===== src/rtl/hog_stream_pkg.sv =====
// Shared definitions for the HOG pixel stream blocks: stream FSM state
// encodings and a counter-sizing helper that never returns zero bits.
package hog_stream_pkg;

  typedef enum logic {
    S_IDLE  = 1'b0,
    S_SHIFT = 1'b1
  } stream_state_t;

  // Bits needed to count 0..n-1, with a floor of one bit so n==1 still
  // yields a legal vector.
  function automatic int clog2_min1(input int n);
    return (n <= 1) ? 1 : $clog2(n);
  endfunction

endpackage


===== src/rtl/window_serializer.sv =====
// window_serializer: unpacks one BLOCK_WIDTH-pixel window word per input
// handshake into a single-pixel valid/ready stream, LSB slice first.
// Optional macro WINDOW_SERIALIZER_MSB_FIRST_EN: emit the top slice first
// (holding register shifts left instead of right). out_last is unchanged.
module window_serializer
  import hog_stream_pkg::*;
#(
  parameter int DATA_WIDTH  = 8,
  parameter int BLOCK_WIDTH = 3,
  parameter int INPUT_WIDTH = DATA_WIDTH * BLOCK_WIDTH
) (
  input  logic                   clk,
  input  logic                   rst_n,
  input  logic [INPUT_WIDTH-1:0] in_data,
  input  logic                   in_valid,
  output logic                   in_ready,
  output logic [DATA_WIDTH-1:0]  out_data,
  output logic                   out_valid,
  input  logic                   out_ready,
  output logic                   out_last
);

  localparam int CNT_W = clog2_min1(BLOCK_WIDTH);
  localparam logic [CNT_W-1:0] LAST_CNT = CNT_W'(BLOCK_WIDTH - 1);

  stream_state_t          state_q, state_d;
  logic [CNT_W-1:0]       cnt_q, cnt_d;
  logic [INPUT_WIDTH-1:0] hold_q, hold_d;
  logic [INPUT_WIDTH-1:0] hold_shift;
  logic                   out_hs;
  logic                   in_hs;

  // Holding register after one element has been consumed; a single-element
  // word has nothing left to shift in, so it simply empties.
  generate
    if (BLOCK_WIDTH > 1) begin : g_shift
`ifdef WINDOW_SERIALIZER_MSB_FIRST_EN
      assign hold_shift = {hold_q[INPUT_WIDTH-DATA_WIDTH-1:0], {DATA_WIDTH{1'b0}}};
`else
      assign hold_shift = {{DATA_WIDTH{1'b0}}, hold_q[INPUT_WIDTH-1:DATA_WIDTH]};
`endif
    end else begin : g_noshift
      assign hold_shift = '0;
    end
  endgenerate

  // Stream outputs and handshakes; in_ready includes the same-cycle reload
  // path from out_ready so back-to-back words run without a bubble.
  always_comb begin
    out_valid = (state_q == S_SHIFT);
    out_last  = out_valid && (cnt_q == LAST_CNT);
`ifdef WINDOW_SERIALIZER_MSB_FIRST_EN
    out_data  = hold_q[INPUT_WIDTH-1 -: DATA_WIDTH];
`else
    out_data  = hold_q[DATA_WIDTH-1:0];
`endif
    out_hs    = out_valid && out_ready;
    in_ready  = (state_q == S_IDLE) || (out_hs && out_last);
    in_hs     = in_valid && in_ready;
  end

  // Next-state: a load wins over the shift, which covers both the idle
  // accept and the reload on the last-element handshake.
  always_comb begin
    state_d = state_q;
    cnt_d   = cnt_q;
    hold_d  = hold_q;
    if (in_hs) begin
      state_d = S_SHIFT;
      cnt_d   = '0;
      hold_d  = in_data;
    end else if (out_hs) begin
      hold_d = hold_shift;
      if (out_last) begin
        state_d = S_IDLE;
        cnt_d   = '0;
      end else begin
        cnt_d = cnt_q + CNT_W'(1);
      end
    end
  end

  // State, counter and holding register; reset discards any partial word.
  always_ff @(posedge clk or negedge rst_n) begin
    if (!rst_n) begin
      state_q <= S_IDLE;
      cnt_q   <= '0;
      hold_q  <= '0;
    end else begin
      state_q <= state_d;
      cnt_q   <= cnt_d;
      hold_q  <= hold_d;
    end
  end

endmodule


===== config.mk =====
export PLATFORM = ihp-sg13g2
export DESIGN_NAME = window_serializer
export DESIGN_NICKNAME = d
export VERILOG_FILES = /design/src/rtl/hog_stream_pkg.sv /design/src/rtl/window_serializer.sv
export SDC_FILE = /design/constraint.sdc
export NUM_CORES = 1
export LEC_CHECK = 0
export ABC_AREA = 1
export BUFFER_PORTS_ARGS = -buffer_cell sg13g2_buf_2
export CAP_MARGIN = 20
export CORE_ASPECT_RATIO = 0.75
export CORE_MARGIN = 22
export CORE_UTILIZATION = 48
export DETAILED_ROUTE_END_ITERATION = 10
export PLACE_DENSITY_LB_ADDON = 0.2
export SYNTH_ARGS = -nofsm -noshare
export SYNTH_HDL_FRONTEND = slang
export SYNTH_SLANG_ARGS = --single-unit

===== constraint.sdc =====
create_clock -name clk -period 0.8 [get_ports clk]
set_input_delay 0.08 -clock clk [delete_from_list [all_inputs] [get_ports clk]]
set_output_delay 0.08 -clock clk [all_outputs]
set_load 0.02 [all_outputs]

==> results of run 1 <==
==> power by group through the flow <==
stage | sequential, W | clock (W) | combinational, W
CTS | 0.00265 | 0.000566 | 0.00157
detailed placement | 0.00268 | 0 | 0.00142
global placement | 0.00266 | 0 | 0.00138
global route | 0.00268 | 0.000615 | 0.00202
floorplan | 0.00266 | 0 | 0.000923
finish | 0.00265 | 0.000563 | 0.00185
==> cell usage after synthesis (all sizes together) <==
library cell / count
a21oi: 1
buf: 18
dfrbpq: 27
inv: 37
nand2: 52
nand3: 43
nor3: 1
o21ai: 11
xor2: 1
==> routing by layer <==
metal / global-route usage, % / wire length, µm
Metal5: 0 / 0
Metal4: 0.227 / 102
Metal3: 8.10 / 2250
Metal2: 14.1 / 3140
==> worst paths after layout <==
check	startpoint	endpoint	slack [ns]	depth (start not counted)
worst max-delay path	cnt_q[0]	hold_q[10]	-0.14	9
worst min-delay path	in_data[23]	hold_q[23]	0.05	3
worst max register to register	cnt_q[0]	hold_q[10]	-0.14	9
worst min register to register	hold_q[10]	hold_q[10]	0.30	2
max in group asynchronous	rst_n	hold_q[10]	0.42	2
min in group asynchronous	rst_n	cnt_q[0]	0.12	1
==> area by class of cell <==
type,count,area [µm²]
Inverter,37,210
Multi-Input combinational cell,109,947
Timing Repair Buffer,84,958
Sequential cell,27,1330
Fill cell,270,1630
Clock buffer,7,87.1
Clock inverter,1,5.44
==> kinds of logic (layout without fill, tap and decap cells) <==
group / after synthesis / after routing / share of synthesized area [%]
AND/OR/NAND/NOR: 96 / 96 / 29.6
buffers and inverters: 55 / 129 / 15.9
flip-flops: 27 / 27 / 49.9
AO/OA/AOI/OAI: 12 / 12 / 4.11
XOR/XNOR: 1 / 1 / 0.548
==> registers in the layout, indices dropped and copies added, names as in the netlist <==
register / cells
cnt_q: 2
hold_q: 24
out_valid: 1
==> through the flow <==
| stage | hold WS [ns] | total power (W) | cells | cell area (µm²) |
|---|---|---|---|---|
| 2_1_floorplan | 0.177 | 0.00358 | 191 | 2670 |
| 3_3_place_gp | 0.251 | 0.00404 | 244 | 3130 |
| 3_5_place_dp | 0.254 | 0.00409 | 244 | 3130 |
| 4_1_cts | 0.0419 | 0.00479 | 259 | 3350 |
| 5_1_grt | 0.0479 | 0.00532 | 265 | 3530 |
| 6_report | 0.0455 | 0.00505 | 265 | 3530 |
==> worst min-delay path, stage by stage <==
cell and delay (ns):
buf_2 0.06, nand3_1 0.04, o21ai_1 0.04
==> what timing repair did <==
| item | in CTS | in global routing |
|---|---|---|
| resized for setup | 13 | 16 |
| setup buffers | 8 | 9 |
| pin swaps | 3 | 5 |
| endpoints found under the setup margin | 28 | 28 |
| hold endpoints to repair | 0 | 0 |
==> impl_metrics.csv, run 1 <==
group,metric,value,unit
yosys,yosys-top-cells-area,"dfrbpq_1 50%, nand3_1 15%, nand2_1 14%",
status,violations,"setup timing",
floorplan,tap-cell-count,0,
placement,dp_hpwl,4230,µm
finish,fin_nets,292,
floorplan,io_pins,39,
clocking,htreeDepth,2,
worst_hold_path,hold_path_class,"in2reg",
yosys,synth_cells,191,
status,outcome,"finished with violations",
pwr,leakage,126,nW
routing,drt-total-wl,5490,µm
setup_path,cp_slowest_stage_delay,0.20,ns
yosys,syn_nets,219,
routing,ant_nets,0,
pwr,p_sw_share,26.3,%
finish,final_common_cell,"buf_2",
finish,drive_above_1_share,31.3,%
global_route,grt_usage,5.41,%
timing,fin_ws,-0.138,ns
setup_path,path_cells,"inv_2 -> nand3_1 -> nand2_2 -> buf_2 -> nand2_2 -> buf_4 -> nand2_1 -> nand3_1 -> nand2_1",
finish,syn_to_final_growth,33.3,%
global_route,grt_max_degree,9,
clocking,path_clk_slew,0.05,ns
placement,gp_congestion,0.524,
timing,worst_pin_slew,0.189,ns
timing,finalSetupViolations,28,
timing,slew_viol_final,0,
setup_path,critical_path.slowest_cell,"dfrbpq_2",
setup_path,critPathBufInv,3,
yosys,yosysSeqAreaShare,49.9,%
routing,drc_errors,0,
setup_path,worstSetupPathType,"reg2reg",
yosys,syn_area,0.00265,mm²
timing,rsz0062_at_grt,"true",
yosys,avgSynthCellArea,13.9,µm²
routing,routedWlPerCell,20.7,µm
pwr,p_int,0.00372,W
job,max_cap_violations,0,
clocking,root_buffer,"buf_4",
clocking,cts_tree,"built",
placement,portBuffers,38,
floorplan,num_rows,16,
global_route,grt_pass1_vias,1447,
floorplan,start_util,51.3,%
routing,dr.pass1.iters,4,
yosys,synth_cell_types,14,
timing,setup_tns,-2.55,ns
yosys,synth_top_area_share,49.9,%
floorplan,core_area,0.00517,mm²
clocking,clk_path_buf_depth,2,
routing,vias_per_cell,5.09,
yosys,synth_seq_cells,27,
pwr,p_sw,0.00133,W
finish,insertedDiodeCount,0,
routing,vias,1350,
floorplan,dieHeight,108,µm
pwr,power.density,1430,mW/mm²
placement,dp_worst_setup_slack,-0.166,ns
finish,final_cell_mix,"45 x buf_2, 43 x nand3_1, 41 x nand2_1",
clocking,clk_latency,0.20,ns
timing,fmax,1.07,GHz
timing,finalHoldViolCount,0,
timing,skew,0.00235,ns
pwr,p_seq_share,52.3,%
yosys,yosysWarningCount,1,
setup_path,worstPathRequired,0.88,ns
yosys,yosysTopAreaCell,"dfrbpq_1",
floorplan,chipWidth,130,µm
clocking,clkSinkCount,27,
pwr,combinationalPowerShare,36.5,%
global_route,overflow,0,
global_route,grt_pass1_wl,8720,µm
timing,fin_crit,0.938,ns
clocking,cts_buffers,5,
timing,relSlewSlack,92.5,%
floorplan,dieArea,0.0141,mm²
pwr,vdd_ir_drop_max,12.0,mV
clocking,cts_hold_buf,0,
routing,drt_iter0_drc,46,
setup_path,end_kind,"register",
global_route,antenna_found_initial,0,
pwr,p_clk_share,11.1,%
timing,period_share,117,%
finish,final_util,68.4,%
setup_path,worstSetupStartpointType,"register",
setup_path,path_delay_family,"simple AND/OR/NAND/NOR gates",
setup_path,critPathArrivalTime,1.02,ns
setup_path,cp_max_fo,6,
timing,drv_fanout,0,
No activity file was read; power rests on OpenSTA's default activity.
==> run 2, diff against run 1 <==
--- a/config.mk
+++ b/config.mk
@@ -13,6 +13,8 @@
 export CORE_UTILIZATION = 48
 export DETAILED_ROUTE_END_ITERATION = 10
 export PLACE_DENSITY_LB_ADDON = 0.2
+export REMOVE_ABC_BUFFERS = 1
+export SKIP_CTS_REPAIR_TIMING = 1
 export SYNTH_ARGS = -nofsm -noshare
 export SYNTH_HDL_FRONTEND = slang
 export SYNTH_SLANG_ARGS = --single-unit
==> impl_metrics.csv, run 2 (same netlist as run 1, synthesis figures left out) <==
group,metric,value,unit
setup_path,worstPathRequired,0.88,ns
finish,final_cell_area,0.00337,mm²
floorplan,tap-cell-count,0,
clocking,clkSinkCount,27,
clocking,cts_buffers,5,
placement,dp_hpwl,4230,µm
setup_path,critPathArrivalTime,0.94,ns
setup_path,worstSetupStartpointType,"register",
timing,fmax,1.17,GHz
routing,dr.pass1.iters,4,
timing,fin_crit,0.857,ns
setup_path,cp_slowest_stage_delay,0.21,ns
finish,final_cell_mix,"45 x buf_2, 44 x nand2_1, 43 x nand3_1",
setup_path,cp_max_fo,6,
setup_path,critPathBufInv,2,
setup_path,rrSetupSlack,-0.06,ns
status,outcome,"finished with violations",
setup_path,critical_path.slowest_cell,"dfrbpq_2",
finish,fin_cells,250,
timing,finalHoldViolCount,0,
placement,portBuffers,38,
floorplan,core_area,0.00517,mm²
routing,drt-total-wl,5470,µm
setup_path,timing.rr.start,"out_valid",
timing,fin_ws,-0.0565,ns
setup_path,path_delay_family,"buffers and inverters",
setup_path,critPathLaunch,"out_valid",
floorplan,dieHeight,108,µm
worst_hold_path,hold_path_class,"in2reg",
finish,top_register,"hold_q",
global_route,overflow,0,
pwr,leakage,131,nW
status,violations,"setup timing",
pwr,vdd_ir_drop_max,14.1,mV
clocking,cts_tree,"built",
placement,gp_congestion,0.507,
clocking,path_clk_slew,0.05,ns
timing,slew_viol_final,0,
finish,syn_to_final_growth,27.2,%
setup_path,end_kind,"register",
routing,routedWlPerCell,21.9,µm
floorplan,chipWidth,130,µm
finish,insertedDiodeCount,0,
timing,finalSetupViolations,20,
routing,ant_nets,0,
job,max_cap_violations,0,
global_route,grt_pass1_wl,8540,µm
clocking,htreeDepth,2,
setup_path,worstSetupPathType,"reg2reg",
floorplan,num_rows,16,
global_route,grt_pass1_vias,1354,
clocking,clk_path_buf_depth,2,
global_route,grt_max_degree,9,
routing,drc_errors,0,
placement,dp_cells,239,
worst_hold_path,min-delay-start,"in_data[23]",
finish,fin_nets,279,
finish,final_common_cell,"buf_2",
setup_path,path_cells,"o21ai_1 -> buf_4 -> buf_1 -> nand3_1 -> nand2_1",
routing,drt_iter0_drc,65,
timing,worst_pin_slew,0.174,ns
timing,rsz0062_at_grt,"true",
floorplan,dieArea,0.0141,mm²
timing,skew,0.00281,ns
floorplan,io_pins,39,
floorplan,start_util,51.3,%
timing,drv_fanout,0,
routing,vias,1325,
finish,largest_register_ffs,24,
finish,drive_above_1_share,30.8,%
placement,placedInstanceArea,0.00318,mm²
global_route,antenna_found_initial,0,
clocking,clk_latency,0.20,ns
clocking,root_buffer,"buf_4",
pwr,power.density,1440,mW/mm²
global_route,grt_usage,5.33,%
routing,vias_per_cell,5.30,
finish,fill_cells,288,
timing,relSlewSlack,93.0,%
timing,period_share,107,%
==> run 2: final timing paths <==
| path | cells past startpoint | endpoint |
|---|---|---|
| max | 5 | hold_q[13] |
| min | 3 | hold_q[23] |
| max reg2reg | 5 | hold_q[13] |
| min reg2reg | 2 | hold_q[5] |
| max in group asynchronous | 2 | hold_q[14] |
| min in group asynchronous | 1 | hold_q[19] |
==> run 2: final cells by class <==
cell class | count | area (µm²) | area share (%)
Multi-Input combinational cell | 109 | 936 | 27.8
Clock buffer | 5 | 72.6 | 2.15
Inverter | 37 | 207 | 6.13
Clock inverter | 1 | 5.44 | 0.161
Timing Repair Buffer | 71 | 826 | 24.5
Sequential cell | 27 | 1330 | 39.3
==> run 2: report_power, final <==
| group | total (W) | switching (W) | internal [W] |
|---|---|---|---|
| clock | 0.000520 | 0.000284 | 0.000235 |
| combinational | 0.00168 | 0.000834 | 0.000843 |
| sequential | 0.00266 | 0.000148 | 0.00251 |
| total | 0.00486 | 0.00127 | 0.00359 |
==> run 2: metal layers <==
layer   share of wire [%]  routed length (µm)  track usage, %  vias up
Metal1                  -                   -               -      722
Metal2                 53                2880            13.2      578
Metal3                 45                2440            8.66       25
Metal4                2.8                 152               0        0
Metal5                  0                   0               0        -
==> run 2: metrics by stage <==
step	setup TNS (ns)	hold slack, ns	power [W]	util (%)	worst slack [ns]
floorplan	-17.11	0.177	0.00337	-	-0.763
global placement	-0.0742	0.251	0.00416	61.6	-0.0154
detailed placement	-0.622	0.257	0.00422	61.6	-0.0568
CTS	-1.11	0.0453	0.00474	63.1	-0.113
global route	-3.01	0.0483	0.00513	65.3	-0.155
finish	-0.676	0.0509	0.00486	65.3	-0.0565
==> run 2: tightest hold or removal path: cells and delay by family <==
| kind | cells | cell delay (ns) |
|---|---|---|
| compound gates | 1 | 0.04 |
| buf+inv | 1 | 0.06 |
| simple gates | 1 | 0.04 |
==> run 3, diff against run 2 <==
--- a/config.mk
+++ b/config.mk
@@ -13,6 +13,7 @@
 export CORE_UTILIZATION = 48
 export DETAILED_ROUTE_END_ITERATION = 10
 export PLACE_DENSITY_LB_ADDON = 0.2
+export RECOVER_POWER = 100
 export REMOVE_ABC_BUFFERS = 1
 export SKIP_CTS_REPAIR_TIMING = 1
 export SYNTH_ARGS = -nofsm -noshare
==> impl_metrics.csv, run 3 (same netlist as run 1, synthesis figures left out) <==
group,metric,value,unit
setup_path,cp_max_fo,6,
global_route,grt_usage,5.33,%
floorplan,io_pins,39,
finish,fin_cells,250,
finish,fin_nets,279,
setup_path,timing.rr.start,"out_valid",
clocking,clkSinkCount,27,
finish,syn_to_final_growth,26.4,%
global_route,overflow,0,
pwr,leakage,132,nW
setup_path,worstSetupPathType,"reg2reg",
finish,largest_register_ffs,24,
pwr,power.density,1440,mW/mm²
placement,dp_hpwl,4230,µm
status,violations,"setup timing",
timing,drv_fanout,0,
finish,final_util,64.8,%
finish,final_cell_area,0.00335,mm²
routing,top_layer,"Metal4",
finish,drive_above_1_share,25.6,%
routing,vias_per_cell,5.36,
setup_path,r2r_cells,5,
floorplan,chipWidth,130,µm
setup_path,worstPathRequired,0.88,ns
job,max_cap_violations,0,
placement,placedInstanceArea,0.00318,mm²
routing,routedWlPerCell,21.8,µm
clocking,cts_buffers,5,
timing,worst_pin_slew,0.234,ns
routing,vias,1340,
timing,fmax,1.17,GHz
finish,top_register,"hold_q",
clocking,cts_tree,"built",
worst_hold_path,hold_depth,3,
routing,route.metal4.wl,150,µm
timing,rsz0062_at_grt,"true",
setup_path,worstSetupStartpointType,"register",
placement,portBuffers,38,
routing,drt-total-wl,5440,µm
worst_hold_path,min-delay-start,"in_data[23]",
pwr,vdd_ir_drop_max,14.1,mV
floorplan,core_area,0.00517,mm²
setup_path,rrSetupSlack,-0.06,ns
timing,finalHoldViolCount,0,
routing,metal2Wirelength,2850,µm
floorplan,num_rows,16,
timing,finalSetupViolations,19,
clocking,clk_path_buf_depth,2,
timing,period_share,107,%
setup_path,timing.rr.end,"hold_q[13]",
timing,relSlewSlack,90.7,%
floorplan,dieArea,0.0141,mm²
clocking,root_buffer,"buf_4",
clocking,htreeDepth,2,
finish,final_common_cell,"nand2_1",
worst_hold_path,hold_path_class,"in2reg",
clocking,path_clk_slew,0.05,ns
global_route,antenna_found_initial,0,
timing,fin_ws,-0.0553,ns
global_route,grt_pass1_wl,8540,µm
floorplan,dieHeight,108,µm
finish,insertedDiodeCount,0,
worst_hold_path,min_to,"hold_q[23]",
routing,drc_errors,0,
setup_path,critPathArrivalTime,0.94,ns
routing,route.metal3.wl,2440,µm
timing,setup_tns,-0.640,ns
routing,drt_iter0_drc,80,
routing,dr.pass1.iters,4,
status,outcome,"finished with violations",
routing,ant_nets,0,
timing,hold_slack,0.0504,ns
finish,final_cell_mix,"44 x nand2_1, 43 x nand3_1, 35 x inv_1",
placement,dp_cells,239,
global_route,grt_max_degree,9,
global_route,grt_pass1_vias,1354,
setup_path,end_kind,"register",
floorplan,start_util,51.3,%
timing,slew_viol_final,0,
clocking,clk_latency,0.20,ns
timing,fin_crit,0.855,ns
floorplan,tap-cell-count,0,
placement,gp_congestion,0.507,
timing,skew,0.00315,ns
## run 3: layer usage
metal   up-vias  GRT usage (%)
Metal1      722              -
Metal2      593           13.2
Metal3       25           8.66
Metal4        0              0
Metal5        -              0
## run 3: layout make-up
class / count / area, µm²
timing repair buffer: 71 / 802
multi-input combinational: 109 / 936
fill: 291 / 1820
inverter: 37 / 207
sequential: 27 / 1330
clock buffer: 5 / 72.6
clock inverter: 1 / 5.44
## run 3: where the power goes
group,internal [W],switching [W]
Combinational,0.000804,0.000833
Sequential,0.00251,0.000146
Clock,0.000235,0.000284
## run 3: critical path: stages, from the launching register on
cell      delay, ns
dfrbpq_2       0.21
o21ai_1        0.16
buf_4          0.16
buf_1          0.10
nand3_1        0.09
nand2_1        0.04
## run 3: worst max-delay path by stage
stage | startpoint | to | slack [ns] | cells past startpoint
final | out_valid | hold_q[13] | -0.06 | 5
after global routing | cnt_q[0] | hold_q[1] | -0.16 | 8
after CTS | out_valid | out_last | -0.11 | 4
after detailed placement | out_valid | hold_q[1] | -0.06 | 4
after global placement | out_valid | hold_q[15] | -0.02 | 4
after floorplan | out_valid | hold_q[0] | -0.76 | 4
## run 3: metrics by stage
stage / setup WS, ns / total power [W]
after global routing: -0.155 / 0.00509
final: -0.0553 / 0.00482
after detailed placement: -0.0568 / 0.00422
after CTS: -0.113 / 0.00474
after global placement: -0.0154 / 0.00416
after floorplan: -0.763 / 0.00337
